[config.mk]
export PLATFORM = asap7
export DESIGN_NAME = sorted_array_streamer
export DESIGN_NICKNAME = d
export VERILOG_FILES = /design/src/rtl/sorted_array_streamer.sv
export SDC_FILE = /design/constraint.sdc
export NUM_CORES = 1
export LEC_CHECK = 0
export BUFFER_PORTS_ARGS = -buffer_cell BUFx2_ASAP7_75t_R
export CAP_MARGIN = 20
export CORE_AREA = 1 1 8.5 8.7
export CORNER = BC
export DETAILED_ROUTE_END_ITERATION = 10
export DIE_AREA = 0 0 9.5 9.7
export GPL_TIMING_DRIVEN = 0
export PLACE_DENSITY = 0.69
export SYNTH_ARGS = -nofsm -noshare
export SYNTH_HDL_FRONTEND = slang
export SYNTH_SLANG_ARGS = --single-unit
[constraint.sdc]
# times in ps, capacitances in fF
create_clock -name clock -period 234 [get_ports clock]
set_input_delay 35.1 -clock clock [delete_from_list [all_inputs] [get_ports clock]]
set_output_delay 35.1 -clock clock [all_outputs]
set_load 3 [all_outputs]
[src/rtl/sorted_array_streamer.sv]
// Captures a packed sorted array, checks it is non-decreasing, then
// streams its elements one per valid/ready transfer.
module sorted_array_streamer #(
    parameter int ARR_WIDTH = 4,
    parameter int ELEM_W    = 4,
    parameter int IDX_W     = 2
) (
    input  logic                        clock,
    input  logic                        reset,
    input  logic [ARR_WIDTH*ELEM_W-1:0] array_in,
    input  logic                        array_valid,
    output logic [ELEM_W-1:0]           elem_data,
    output logic [IDX_W-1:0]            elem_index,
    output logic                        elem_valid,
    output logic                        elem_last,
    input  logic                        elem_ready,
    output logic                        busy,
    output logic                        done,
    output logic                        order_ok,
    output logic                        order_err
);

    typedef enum logic [1:0] {
        IDLE,
        CHECK,
        STREAM,
        DONE
    } state_t;

    localparam logic [IDX_W-1:0] LAST_IDX = IDX_W'(ARR_WIDTH - 1);
    localparam logic [IDX_W-1:0] CHK_END  =
        IDX_W'((ARR_WIDTH > 1) ? ARR_WIDTH - 2 : 0);

    state_t state, state_n;

    logic [ARR_WIDTH-1:0][ELEM_W-1:0] shadow, shadow_n;

    logic [IDX_W-1:0] idx, idx_n, idx_p1;
    logic err, err_n;
    logic ok_q, ok_n;
    logic bad_q, bad_n;
    logic vld_d;
    logic rise;
    logic is_last;

    assign rise    = array_valid & ~vld_d;
    assign idx_p1  = idx + 1'b1;
    assign is_last = (idx == LAST_IDX);

    always_ff @(posedge clock or negedge reset) begin
        if (!reset) begin
            state  <= IDLE;
            shadow <= '0;
            idx    <= '0;
            err    <= 1'b0;
            ok_q   <= 1'b0;
            bad_q  <= 1'b0;
            vld_d  <= 1'b0;
        end else begin
            state  <= state_n;
            shadow <= shadow_n;
            idx    <= idx_n;
            err    <= err_n;
            ok_q   <= ok_n;
            bad_q  <= bad_n;
            vld_d  <= array_valid;
        end
    end

    always_comb begin
        state_n  = state;
        shadow_n = shadow;
        idx_n    = idx;
        err_n    = err;
        ok_n     = ok_q;
        bad_n    = bad_q;
        unique case (state)
            IDLE: begin
                if (rise) begin
                    shadow_n = array_in;
                    idx_n    = '0;
                    err_n    = 1'b0;
                    ok_n     = 1'b0;
                    bad_n    = 1'b0;
                    state_n  = (ARR_WIDTH > 1) ? CHECK : STREAM;
                end
            end
            CHECK: begin
                // Non-strict: equal neighbours are in order.
                if (shadow[idx] > shadow[idx_p1]) err_n = 1'b1;
                if (idx == CHK_END) begin
                    idx_n   = '0;
                    state_n = STREAM;
                end else begin
                    idx_n = idx_p1;
                end
            end
            STREAM: begin
                if (elem_ready) begin
                    if (is_last) begin
                        state_n = DONE;
                        ok_n    = ~err;
                        bad_n   = err;
                    end else begin
                        idx_n = idx_p1;
                    end
                end
            end
            DONE: begin
                idx_n   = '0;
                state_n = IDLE;
            end
            default: state_n = IDLE;
        endcase
    end

    // Element outputs are zeroed outside STREAM so idle outputs stay quiet.
    assign elem_valid = (state == STREAM);
    assign elem_data  = elem_valid ? shadow[idx] : '0;
    assign elem_index = elem_valid ? idx : '0;
    assign elem_last  = elem_valid & is_last;
    assign busy       = (state != IDLE);
    assign done       = (state == DONE);
    assign order_ok   = ok_q;
    assign order_err  = bad_q;

endmodule

[asap7_excerpts/config.mk]
# Excerpt of asap7/config.mk
# The design's config.mk overrides what is set with ?=.
export DONT_USE_CELLS          = *x1p*_ASAP7* *xp*_ASAP7*
export DONT_USE_CELLS          += SDF* ICG*
export PLACE_DENSITY ?= 0.60
export MIN_ROUTING_LAYER       ?= M2
export MIN_CLK_ROUTING_LAYER   ?= M4
export MAX_ROUTING_LAYER       ?= M7
[asap7_excerpts/tech.lef]
# Excerpt of asap7/lef/asap7_tech_1x_201209.lef
LAYER M1
  TYPE ROUTING ;
  DIRECTION VERTICAL ;
  PITCH 0.036 ;
  WIDTH 0.018 ;
END M1
LAYER M2
  TYPE ROUTING ;
  DIRECTION HORIZONTAL ;
  WIDTH 0.018 ;
  PITCH 0.045 0.036 ;
END M2
LAYER M3
  TYPE ROUTING ;
  DIRECTION VERTICAL ;
  PITCH 0.036 ;
  WIDTH 0.018 ;
END M3
LAYER M4
  TYPE ROUTING ;
  DIRECTION HORIZONTAL ;
  PITCH 0.048 ;
  WIDTH 0.024 ;
END M4
LAYER M5
  TYPE ROUTING ;
  DIRECTION VERTICAL ;
  PITCH 0.048 ;
  WIDTH 0.024 ;
END M5
LAYER M6
  TYPE ROUTING ;
  DIRECTION HORIZONTAL ;
  PITCH 0.064 ;
  WIDTH 0.032 ;
END M6
LAYER M7
  TYPE ROUTING ;
  DIRECTION VERTICAL ;
  PITCH 0.064 ;
  WIDTH 0.032 ;
  TYPE ROUTING ;
  DIRECTION VERTICAL ;
END M7
# Excerpt of asap7/lef/asap7sc7p5t_28_R_1x_220121a.lef
SITE asap7sc7p5t
  CLASS CORE ;
  SIZE 0.054 BY 0.270 ;
END asap7sc7p5t
[asap7_excerpts/setRC.tcl]
# Excerpt of asap7/setRC.tcl
# kohm/um and fF/um, for estimates until the routed wires are extracted.
set_layer_rc -layer M2 -resistance 4.62311E-02 -capacitance 1.84542E-01
set_layer_rc -layer M3 -resistance 3.63251E-02 -capacitance 1.53955E-01
set_layer_rc -layer M4 -resistance 2.03083E-02 -capacitance 1.89434E-01
set_layer_rc -layer M5 -resistance 1.93005E-02 -capacitance 1.71593E-01
set_layer_rc -layer M6 -resistance 1.18619E-02 -capacitance 1.76146E-01
set_layer_rc -layer M7 -resistance 1.25311E-02 -capacitance 1.47030E-01
set_wire_rc -signal -resistance 3.23151E-02 -capacitance 1.73323E-01
set_wire_rc -clock -resistance 5.13971E-02 -capacitance 1.44549E-01
[asap7_excerpts/cells.lib]
/* An excerpt, not the whole library; the values are those that the flow read. Cells: for some kinds
   of gate, the type with the most instances after synthesis (run 1). It also covers part of the
   worst setup path after layout (run 1). Some of that path's arcs have their delay table, in full.
   Where several tables fit an arc's edges, the slowest sets its delay; tables that set no delay on
   this path are left out. Further tables are examples, with their first few index points only.
   Units and nominal conditions, the same in each file, are given once. Everything else is left out.
   */
/* asap7/lib/NLDM/asap7sc7p5t_AO_RVT_FF_nldm_211120.lib.gz */
library (asap7sc7p5t_AO_RVT_FF_nldm_211120) {
  delay_model : table_lookup;
  capacitive_load_unit (1,ff);
  leakage_power_unit : "1pW";
  time_unit : "1ps";
  voltage_unit : "1V";
  nom_temperature : 0;
  nom_voltage : 0.77;
  operating_conditions (PVT_0P77V_0C) {
    process : 1;
    temperature : 0;
    voltage : 0.77;
  }
  lu_table_template (delay_template_7x7_x1) {
    variable_1 : input_net_transition;
    variable_2 : total_output_net_capacitance;
  }
  power_lut_template (power_template_7x7_x1) {
    variable_1 : input_transition_time;
    variable_2 : total_output_net_capacitance;
  }
  cell (AO21x1_ASAP7_75t_R) {
    area : 0.08748;
    leakage_power () {
      value : 82.0151;
    }
    pin (Y) {
      direction : output;
      function : "(A1 * A2) + (B)";
      timing () {
        related_pin : "B";
        timing_sense : positive_unate;
        timing_type : combinational;
        when : "(!A1 * A2)";
        cell_fall (delay_template_7x7_x1) {
          index_1 ("5, 10, 20, 40, 80, 160, 320");
          index_2 ("0.72, 1.44, 2.88, 5.76, 11.52, 23.04, 46.08");
          values ( \
            "14.9859, 17.1689, 20.9613, 27.8794, 41.2786, 67.9014, 121.083", \
            "16.1007, 18.2854, 22.0666, 28.9953, 42.4014, 69.0261, 122.209", \
            "18.1893, 20.3957, 24.1997, 31.1317, 44.5267, 71.1549, 124.335", \
            "21.4145, 23.7052, 27.5874, 34.5734, 48.0512, 74.688, 127.859", \
            "26.231, 28.6314, 32.6428, 39.769, 53.2913, 80.0352, 133.199", \
            "33.7709, 36.3984, 40.5847, 47.8101, 61.3779, 88.0961, 141.433", \
            "45.2899, 48.1824, 52.787, 60.49, 74.245, 101.124, 154.347" \
          );
        }
      }
      internal_power () {
        related_pin : "B";
        when : "(!A1 * !A2)";
        rise_power (power_template_7x7_x1) {
          index_1 ("5, 10");
          index_2 ("0.72, 1.44, 2.88");
          values ( \
            "0.124563, 0.130423, 0.135505", \
            "0.118582, 0.123404, 0.128664" \
          );
        }
      }
    }
    pin (A1) {
      direction : input;
      capacitance : 0.620008;
    }
    pin (A2) {
      direction : input;
      capacitance : 0.634173;
    }
    pin (B) {
      direction : input;
      capacitance : 0.634463;
    }
  }
}
/* asap7/lib/NLDM/asap7sc7p5t_INVBUF_RVT_FF_nldm_220122.lib.gz */
library (asap7sc7p5t_INVBUF_RVT_FF_nldm_211120) {
  lu_table_template (delay_template_7x7_x1) {
    variable_1 : input_net_transition;
    variable_2 : total_output_net_capacitance;
  }
  cell (BUFx12f_ASAP7_75t_R) {
    area : 0.26244;
    pin (Y) {
      direction : output;
      function : "A";
      timing () {
        related_pin : "A";
        timing_sense : positive_unate;
        timing_type : combinational;
        cell_rise (delay_template_7x7_x1) {
          index_1 ("5, 10, 20, 40, 80, 160, 320");
          index_2 ("5.76, 11.52, 23.04, 46.08, 92.16, 184.32, 368.64");
          values ( \
            "11.7695, 13.6289, 16.8438, 22.693, 33.9706, 56.3319, 100.961", \
            "13.2901, 15.1454, 18.3575, 24.2125, 35.4957, 57.8589, 102.44", \
            "15.7783, 17.655, 20.8807, 26.7487, 38.0435, 60.4112, 105.031", \
            "19.1883, 21.0962, 24.3763, 30.2871, 41.639, 64.019, 108.627", \
            "23.5832, 25.5927, 28.9187, 34.8112, 46.1412, 68.6625, 113.301", \
            "29.0419, 31.2327, 34.75, 40.7354, 52.1633, 74.497, 118.995", \
            "35.1259, 37.5945, 41.4923, 47.8605, 59.261, 81.5759, 126.105" \
          );
        }
      }
    }
    pin (A) {
      direction : input;
      capacitance : 2.60175;
    }
  }
}
/* asap7/lib/NLDM/asap7sc7p5t_SIMPLE_RVT_FF_nldm_211120.lib.gz */
library (asap7sc7p5t_SIMPLE_RVT_FF_nldm_250407) {
  cell (AND2x2_ASAP7_75t_R) {
    area : 0.08748;
    cell_leakage_power : 91.3895;
    leakage_power () {
      value : 91.3895;
    }
    pin (Y) {
      direction : output;
      function : "(A * B)";
    }
    pin (A) {
      direction : input;
      capacitance : 0.565527;
    }
    pin (B) {
      direction : input;
      capacitance : 0.577011;
    }
  }
}
/* asap7/lib/NLDM/asap7sc7p5t_SEQ_RVT_FF_nldm_220123.lib */
library (asap7sc7p5t_SEQ_RVT_FF_nldm_220123) {
  power_lut_template (passive_power_template_7x1) {
    variable_1 : input_transition_time;
  }
  cell (DFFASRHQNx1_ASAP7_75t_R) {
    area : 0.37908;
    leakage_power () {
      value : 190.671;
    }
    pin (QN) {
      direction : output;
      function : "IQN";
    }
    pin (CLK) {
      direction : input;
      capacitance : 0.503152;
      internal_power () {
        when : "(!D * !RESETN * !SETN * !QN)";
        rise_power (passive_power_template_7x1) {
          index_1 ("5, 10, 20");
          values ( \
            "0.3345, 0.32966, 0.324972" \
          );
        }
      }
    }
    pin (D) {
      direction : input;
      capacitance : 0.623429;
    }
    pin (RESETN) {
      direction : input;
      capacitance : 0.802909;
    }
    pin (SETN) {
      direction : input;
      capacitance : 1.16446;
    }
    ff (IQN,IQNN) {
      clear : "!SETN";
      clocked_on : "CLK";
      next_state : "!D";
      preset : "!RESETN";
    }
  }
}
# After elaboration in Yosys (flattened, before gate mapping)
# Cells that the tools add are included.
# word_totals
ff_bits	24
input_bits	20
output_inout_bits	12
elab_cells	63
# op_classes
add_sub_neg	1
order_cmp	3
n_eq_ne	11
n_mux	25
bitwise	4
reduce_logical	9
# ops
cell	n
$mux W2	9
$bmux W4 S2	2
$pmux W2 S4	2
$mux W4	3
$eq A2 B2 Y1 const B	4
$ne A2 B2 Y1 const B	4
$reduce_and A4 Y1	2
$lt A2 B3 Y1 const B	2
$mux W1	6
$pmux W1 S2	3
$reduce_and A3 Y1	2
$reduce_bool A2 Y1	3
$gt A4 B4 Y1	1
$ne A2 B1 Y1 const B	2
$add A2 B1 Y2 const B	1
$and A1 B1 Y1	2
$eq A2 B1 Y1 const B	1
$logic_not A2 Y1	1
$not A1 Y1	2
$reduce_and A2 Y1	1

# Depth between registers and ports, before layout
# Gate-level depths: netlist (run 1).
# logic_depth
ltp_word	6
mapped_depth	8
ltp_nobuf	6

# Worst setup path after synthesis (run 1)
# Ideal clock, no wire load.
# synth_path
path_kind	flip-flop to output port
from	register idx[1]
to	output elem_data[1]
t_arrival_ps	145.4
t_required_ps	198.9
slack_ps	53.5
stages_incl_launch_ff	7
cell_sequence	DFFASRHQNx1 BUFx6f BUFx2 NAND2x1 OA211x2 AO21x1 AND2x2
# synth_via
elab_chain_len	3
# synth_rtl
item	line	source
start, declared	38	logic [IDX_W-1:0] idx, idx_n, idx_p1;
start signal, assigned	62	idx <= idx_n;
$bmux W4 S2	119	assign elem_data = elem_valid ? shadow[idx] : '0;
$mux W4 (not written as such)	119	
$mux W4	119	
end, declared	12	output logic [ELEM_W-1:0] elem_data,
# Every way passes these cells. The select of a mux whose other input is x is not followed.

# Worst setup path after layout (run 1)
# layout_path
from	register idx[1]
to	output elem_data[0]
# Same word-level chain as after synthesis.

# Use of the excerpt's cells after synthesis (run 1)
# synth_cell_usage
cell	n	area_um2
AO21x1	30	2.624
DFFASRHQNx1	24	9.098
AND2x2	19	1.662
types not in the excerpt (20)	94	8.427
all cells	167	21.812

# Cell delays on the worst setup path of the routed design (run 1)
# Extracted parasitics: loads include the wires, and delays are computed at the effective capacitance, not at the whole load.
# layout_path_start
path_kind	flip-flop to output port
launch_clk_at_ps	36.8
# layout_arcs
cell	arc	edges	input_wire_delay_ps	in_slew_ps	fanout	load_cap_fF	cell_delay_ps
DFFASRHQNx1	CLK to QN	rise to rise	0.0	30.7	1	1.42	46.7
BUFx6f	A to Y	rise to rise	0.1	18.2	6	9.57	17.8
BUFx12f	A to Y	rise to rise	2.0	15.3	8	7.51	14.8
NOR2x2	B to Y	rise to fall	1.5	9.6	2	1.28	6.9
AO21x1	B to Y	fall to fall	0.1	13.1	1	0.61	16.4
OR2x2	B to Y	fall to fall	0.0	6.7	1	0.50	15.1
OA211x2	B to Y	fall to fall	0.0	6.1	1	1.78	26.5
BUFx6f	A to Y	fall to fall	0.2	12.1	1	3.16	14.1
# layout_path_end
t_arrival_ps	199.3
t_required_ps	198.9
slack_ps	-0.4

==> impl_results.md, run 1 <==
- Total gr overflow: 0
- Dpl cells: 277
- Number of diodes: 0
- CP max FO: 8
- Max_slew headroom: between 70% and 80%
- Global-route wire length before repair: 703 um
- Post-Place Cell Area: 26.7 um2
- Max VDD drop: 6000 uV
- Share of layout cells above drive strength 1: 38.4%
- Synthesized flop and latch total: 24
- Startpoint types: flop
- DP HPWL: 316 um
- Synthesized netlist cell count: approximately 170
- Pint: 0.000609 W
- Yosys warnings: 1
- Library cells used by synthesis: 23
- Combinational power share: between 60% and 70%
- Boundary Pins: 32
- Drt total wl: ~420 um
- Leak Pwr: 15.1 nW
- WP data required: 199 ps
- Worst Reg-to-Reg Cells: 9
- Die height: between 9 and 10 um
- Psw: 0.000412 W
- Post-route M2 wirelength: 163 um
- DR WL M4: 41 um
- Sw Ratio: 40.3%
- Clock Tree Buf Depth: 2
- Status: finished with violations
- Via count: 1665
- Slew Limit Fails: 0
- Final Cycle Share: 100%
- CP cell instances: BUFx6f, BUFx12f, NOR2x2, AO21x1, OR2x2, OA211x2, BUFx6f
- Slowest stage delay, CP: 47 ps
- Skew-Pair Late Insertion Delay: ~37 ps
- Buffers on Ports: 31
- Initial Util: 38.7%
- Setup slack at placement: 34.1 ps
- Area growth syn-to-layout: 30.2%
- Hold Crit Class: in -> async
- Vias/cell: 5.78
- Clock tree root buffer cell: BUFx2
- MaxCap Viol Count: 0
- Setup Skew: 3.03 ps
- Largest net degree at the start of global routing: 25
- Final setup viols: 1
- Routed Antenna Nets: 0
- GPL Wtd Cong: 0.540
- Slew @ Worst Pin: 79.2 ps
- Final Worst Setup Slack: -0.369 ps
- Seq/Total Area, Yosys: approximately two fifths
- RSZ-0062 raised after global routing: yes
- Synth Cell Area: 21.8 um2
- Slowest stage cell on the critical path: DFFASRHQNx1
- Violated checks: negative setup slack
- Fin cells: around 290
- CP endpoint kind: output pin
- Syn avg cell area: approximately 0.13 um2
- Die ar.: 92.2 um2
- Die Span X: ~9.5 um
- M3 WL: 201 um
- CTS tree: done
- Seq pwr share: 29.7%
- Clk sinks: 24
- DRC: 0
- TritonCTS Buffers: 3
- Final hold viol count: 0
- Worst-path clk slew: 31 ps
- Post-synthesis async set-or-reset flop share: 100%
- Setup TNS: -0.369 ps
- Synth Flop Type: DFFASRHQNx1
- CP dominant cell by count: BUFx6f
- DR WL/cell: about 1.5 um
- Post-route cell area: 28.4 um2
- Share of total power in the clock network: 8.4%
- CP Data Arrival Time: approximately 200 ps
- CORE AREA: about 56 um2
- Vias in the first global route: 1602
- Fillers: 330
- Critical path class: reg -> out
- H-tree depth: 1
- All-Layer GR Usage: 5.90%
- Cell Rows: 28
- Tot Pwr: 0.00102 W
- Iter 0 DRT Violations: 17
- Layout net count: 253
- Maximum clock rate: 4270 MHz
- Pwr dens: 36000 nW/um2
- DRT Pass-1 Iters: 2
- Min Tclk post-route: about 230 ps
[area by class of cell]
| type | instances | area, um2 | share of cell area [%] |
|---|---|---|---|
| well taps | 56 | 1.63 | 5.75 |
| clock buffers | 4 | 0.394 | 1.39 |
| inverters | 17 | 0.744 | 2.62 |
| repair buffers | 38 | 3.06 | 10.8 |
| flip-flops and latches | 24 | 9.10 | 32.0 |
| plain buffers | 11 | 1.33 | 4.67 |
| tie cells | 24 | 1.05 | 3.70 |
| multi-input cells | 114 | 11.1 | 39.1 |
[state kept, by name, indices dropped and copies added (netlist names)]
name       cells
err            1
idx            2
order_err      1
order_ok       1
shadow        16
state          2
vld_d          1
[worst max-delay path: cells and delay by family (launching register included)]
kind / cells / cell delay [ps]
flops: 1 / 47
buf+inv: 3 / 47
simple gates: 2 / 22
compound gates: 2 / 43
[metal layers]
layer / share of wire [%] / vias to the layer above / global-route usage [%]
M1: - / 670 / -
M2: 39 / 888 / 13.7
M3: 48 / 91 / 11.2
M4: 9.8 / 16 / 2.21
M5: 2.9 / 0 / 1.80
M6: 0 / 0 / 0
M7: 0 / - / 0
[worst paths after layout]
| check | from | slack (ps) | endpoint |
|---|---|---|---|
| min | reset | 5 | order_ok |
| max reg2reg | idx[1] | 33 | err |
| min reg2reg | shadow[9] | 51 | shadow[9] |
| max | idx[1] | -0.4 | elem_data[0] |
| max in group asynchronous | reset | 210 | shadow[13] |
| min in group clock | array_valid | 7 | vld_d |
[cell families after synthesis]
logic type	after synthesis	share of synthesized area (%)
AOI/OAI and AO/OA	57	27.1
adders and majority gates	1	0.602
DFF	24	41.7
other	1	0.201
buffers and inverters	28	7.75
and+or+nand+nor	56	22.6
[what timing repair did]
item,CTS,global route
gates cloned,0,0
hold buffers,1,0
hold endpoints to repair,1,0
endpoints found under the setup margin,2,4
setup buffers,4,2
gates resized for setup,14,2
[power by group through the flow]
| stage | combinational (W) | clock, W | sequential, W |
|---|---|---|---|
| final | 0.000632 | 0.0000854 | 0.000304 |
| after global routing | 0.000664 | 0.0000898 | 0.000309 |
| after CTS | 0.000623 | 0.0000863 | 0.000303 |
| after detailed placement | 0.000583 | 0 | 0.000306 |
| after global placement | 0.000580 | 0 | 0.000306 |
| after floorplan | 0.000515 | 0 | 0.000299 |
[per-stage QoR]
stage | util [%] | hold WS [ps]
after floorplan | - | 18.2
after global placement | 47.4 | 39.2
after detailed placement | 47.4 | 39.3
after CTS | 49.9 | 5.59
after global routing | 50.4 | 5.12
final | 50.4 | 4.56
[Yosys cell counts, types with 2 or more instances]
library cell / number / area share [%]
AO221x1: 2 / 1.3
INVx1: 17 / 3.4
OA21x2: 2 / 0.94
AO21x1: 30 / 12
AND4x1: 2 / 0.94
AOI21x1: 6 / 3.2
AND3x1: 7 / 2.8
BUFx2: 9 / 3.0
BUFx6f: 2 / 1.3
AO32x1: 3 / 1.6
DFFASRHQNx1: 24 / 42
NAND2x1: 8 / 3.2
NOR2x1: 18 / 7.2
OA211x2: 10 / 5.3
AND2x2: 19 / 7.6
[cells in the final DEF, fill, tap and decap left out, drive strengths merged]
master,count
TIEHI,24
AND4,2
AOI211,1
AO221,2
OA22,1
MAJ,1
OA211,10
AO32,3
AND2,19
AOI21,6
OAI22,1
OA21,2
NOR2,18
BUF,53
OR2,1
OAI21,1
DFFASRHQN,24
AO21,30
NAND2,8
OR3,1
AND3,7
INV,17
(Power assumes the default switching activity.)
==> run 2: changes to the inputs <==
--- a/config.mk
+++ b/config.mk
@@ -7,12 +7,12 @@
 export LEC_CHECK = 0
 export BUFFER_PORTS_ARGS = -buffer_cell BUFx2_ASAP7_75t_R
 export CAP_MARGIN = 20
-export CORE_AREA = 1 1 8.5 8.7
+export CORE_AREA = 1 1 8.1 8.3
 export CORNER = BC
 export DETAILED_ROUTE_END_ITERATION = 10
-export DIE_AREA = 0 0 9.5 9.7
+export DIE_AREA = 0 0 9.1 9.3
 export GPL_TIMING_DRIVEN = 0
-export PLACE_DENSITY = 0.69
+export PLACE_DENSITY = 0.75
 export SYNTH_ARGS = -nofsm -noshare
 export SYNTH_HDL_FRONTEND = slang
 export SYNTH_SLANG_ARGS = --single-unit
==> run 2 against run 1 <==
- the flow still finishes with violations (negative setup slack)
- sequential cell count unchanged
- worst hold slack improved by 0.63 ps
- setup slack got worse by 0.55 ps
- via count shrank 1.3%
- cell count shrank 1.0%
- clock skew hardly changed
- critical path depth stayed put
- clock power barely moved
- maximum frequency is 0.23% lower
- sequential power about the same
- combinational power rose by 2%
- sequential share of layout area shrank 0.16 points
==> impl_results.md, run 2 (synthesis results as in run 1) <==
- WP data required: 199 ps
- Buffers on Ports: 31
- Worst Reg-to-Reg Cells: 9
- Die Span X: 9.10 um
- DRC: 0
- Status: finished with violations
- CP dominant cell by count: BUFx6f
- Most frequent cells in the layout: BUFx2, AO21x1, DFFASRHQNx1, TIEHIx1, AND2x2
- Post-route cell area: 28.5 um2
- Clock tree root buffer cell: BUFx2
- Worst R2R End: err
- Min Tclk post-route: 235 ps
- Largest net degree at the start of global routing: 25
- Post-Place Cell Area: 26.6 um2
- Iter 0 DRT Violations: 22
- Violated checks: negative setup slack
- Layout net count: 254
- Slowest stage cell on the critical path: DFFASRHQNx1
- Share of total power in the clock network: 8.2%
- Max VDD drop: 5460 uV
- Final Worst Setup Slack: -0.918 ps
- Max_slew headroom: roughly three quarters
- Area growth syn-to-layout: 30.9%
- Die ar.: 84.6 um2
- CP Data Arrival Time: 200 ps
- CTS tree: done
- Register area: around 9.1 um2
- Critical path class: reg -> out
- H-tree depth: 1
- MaxCap Viol Count: 0
- Combinational power share: between 60% and 70%
- Slowest stage delay, CP: between 40 and 50 ps
- Share of layout cells above drive strength 1: about two fifths
- Clk sinks: 24
- CP max FO: 9
- Final setup viols: 2
- CORE AREA: 49.7 um2
- Sw Ratio: approximately 40%
- TritonCTS Buffers: 3
- CP cell instances: BUFx6f, BUFx12f, NOR2x2, AO21x1, OR2x2, OA211x2, BUFx6f
- Area taken by multi-input logic gates: around 11 um2
- Setup Skew: 3.07 ps
- Cell Rows: 26
- RSZ-0062 raised after global routing: yes
- Final hold viol count: 0
- Slew @ Worst Pin: 76.5 ps
- Biggest regs: shadow: 16 flops, idx: 2 flops, state: 2 flops
- CP Depth: 7
- FF-to-FF Start: idx[1]
- Fillers: ~290
- Maximum clock rate: 4260 MHz
- Vias/cell: between 5 and 6
- Leak Pwr: 15.5 nW
- Startpoint types: flop
- Psw: 0.000414 W
- Critical path capture point: elem_data[0]
- WHS: 5.19 ps
- Number of diodes: 0
- Worst-path clk slew: 31 ps
- DR WL/cell: 1.49 um
- Delay-heaviest family, CP: buffers and inverters
- All-Layer GR Usage: under 10%
- Slew Limit Fails: 0
- DRT Pass-1 Iters: 4
- Initial Util: 43.9%
- DP HPWL: 313 um
- CP bufs+invs: 3
- CP endpoint kind: output pin
- R2R Setup Slk: 35 ps
- Vias in the first global route: 1537
- Total gr overflow: 0
- Pint: 0.000618 W
- Largest register FFs: 16
- Die height: 9.30 um
- Worst setup startpoint: idx[1]
- Via count: 1644
- Boundary Pins: 32
- Seq pwr share: 29.5%
- Routed Antenna Nets: 0
- Final Cycle Share: 100%
- Most common cell after layout, fill and taps aside: BUFx2
- Clock Tree Buf Depth: 2
- Pwr dens: 36200 nW/um2
- Drt total wl: between 400 and 500 um
- GPL Wtd Cong: 0.512
- Skew-Pair Late Insertion Delay: 37 ps
- Reg with most FFs: shadow
- Hold Crit Class: in -> async
- Global-route wire length before repair: 685 um
[run 2: cell types whose count changed in the layout (fill, tap and decap cells not counted), sizes merged]
cell and change:
BUF +1
[run 2: final cells by class]
type                            count  share of cell area, %
Multi-Input combinational cell    114                   38.9
Tie cell                           24                   3.68
Tap cell                           52                   5.31
Buffer                             11                   4.65
Sequential cell                    24                   31.9
Clock buffer                        4                   1.38
Timing Repair Buffer               39                   11.6
Inverter                           17                   2.60
[run 2: worst min path at each step]
stage           endpoint  slack [ps]  cells after the start
2_1_floorplan        err          18                      0
3_3_place_gp       vld_d          39                      1
3_5_place_dp       vld_d          39                      1
4_1_cts         state[1]           5                      1
5_1_grt        shadow[7]           5                      1
6_report        state[1]           5                      1
[run 2: power by group through the flow]
stage / Sequential [W] / Combinational (W) / Clock (W)
6_report: 0.000305 / 0.000642 / 0.0000851
5_1_grt: 0.000310 / 0.000670 / 0.0000904
4_1_cts: 0.000303 / 0.000622 / 0.0000870
3_5_place_dp: 0.000306 / 0.000581 / 0
3_3_place_gp: 0.000306 / 0.000578 / 0
2_1_floorplan: 0.000299 / 0.000515 / 0
[run 2: routing by layer]
| layer | wire, um | vias to the layer above | part of all wire (%) | global-route usage, % |
|---|---|---|---|---|
| M1 | - | 672 | - | - |
| M2 | 159 | 863 | 38 | 13.9 |
| M3 | 212 | 95 | 50 | 13.3 |
| M4 | 44 | 14 | 10 | 2.26 |
| M5 | 9 | 0 | 2.1 | 1.65 |
| M6 | 0 | 0 | 0 | 0 |
| M7 | 0 | - | 0 | 0 |
[run 2: through the flow]
stage / instances / total power (W) / util [%] / setup slack, ps / setup TNS, ps
finish: 285 / 0.00103 / 57.5 / -0.918 / -1.14
CTS: 283 / 0.00101 / 56.4 / 0.186 / 0
global route: 285 / 0.00107 / 57.5 / -5.70 / -20.3
global placement: 273 / 0.000884 / 53.6 / 34.6 / 0
floorplan: 190 / 0.000814 / - / 53.5 / 0
detailed placement: 273 / 0.000888 / 53.6 / 34.8 / 0
[run 2: what timing repair did]
action / in CTS / in global routing
gates resized for setup: 11 / 7
setup buffers: 4 / 1
setup endpoints to repair: 2 / 4
cloned: 1 / 1
pin swaps: 0 / 0
hold endpoints to repair: 1 / 0
hold buffers: 1 / 0
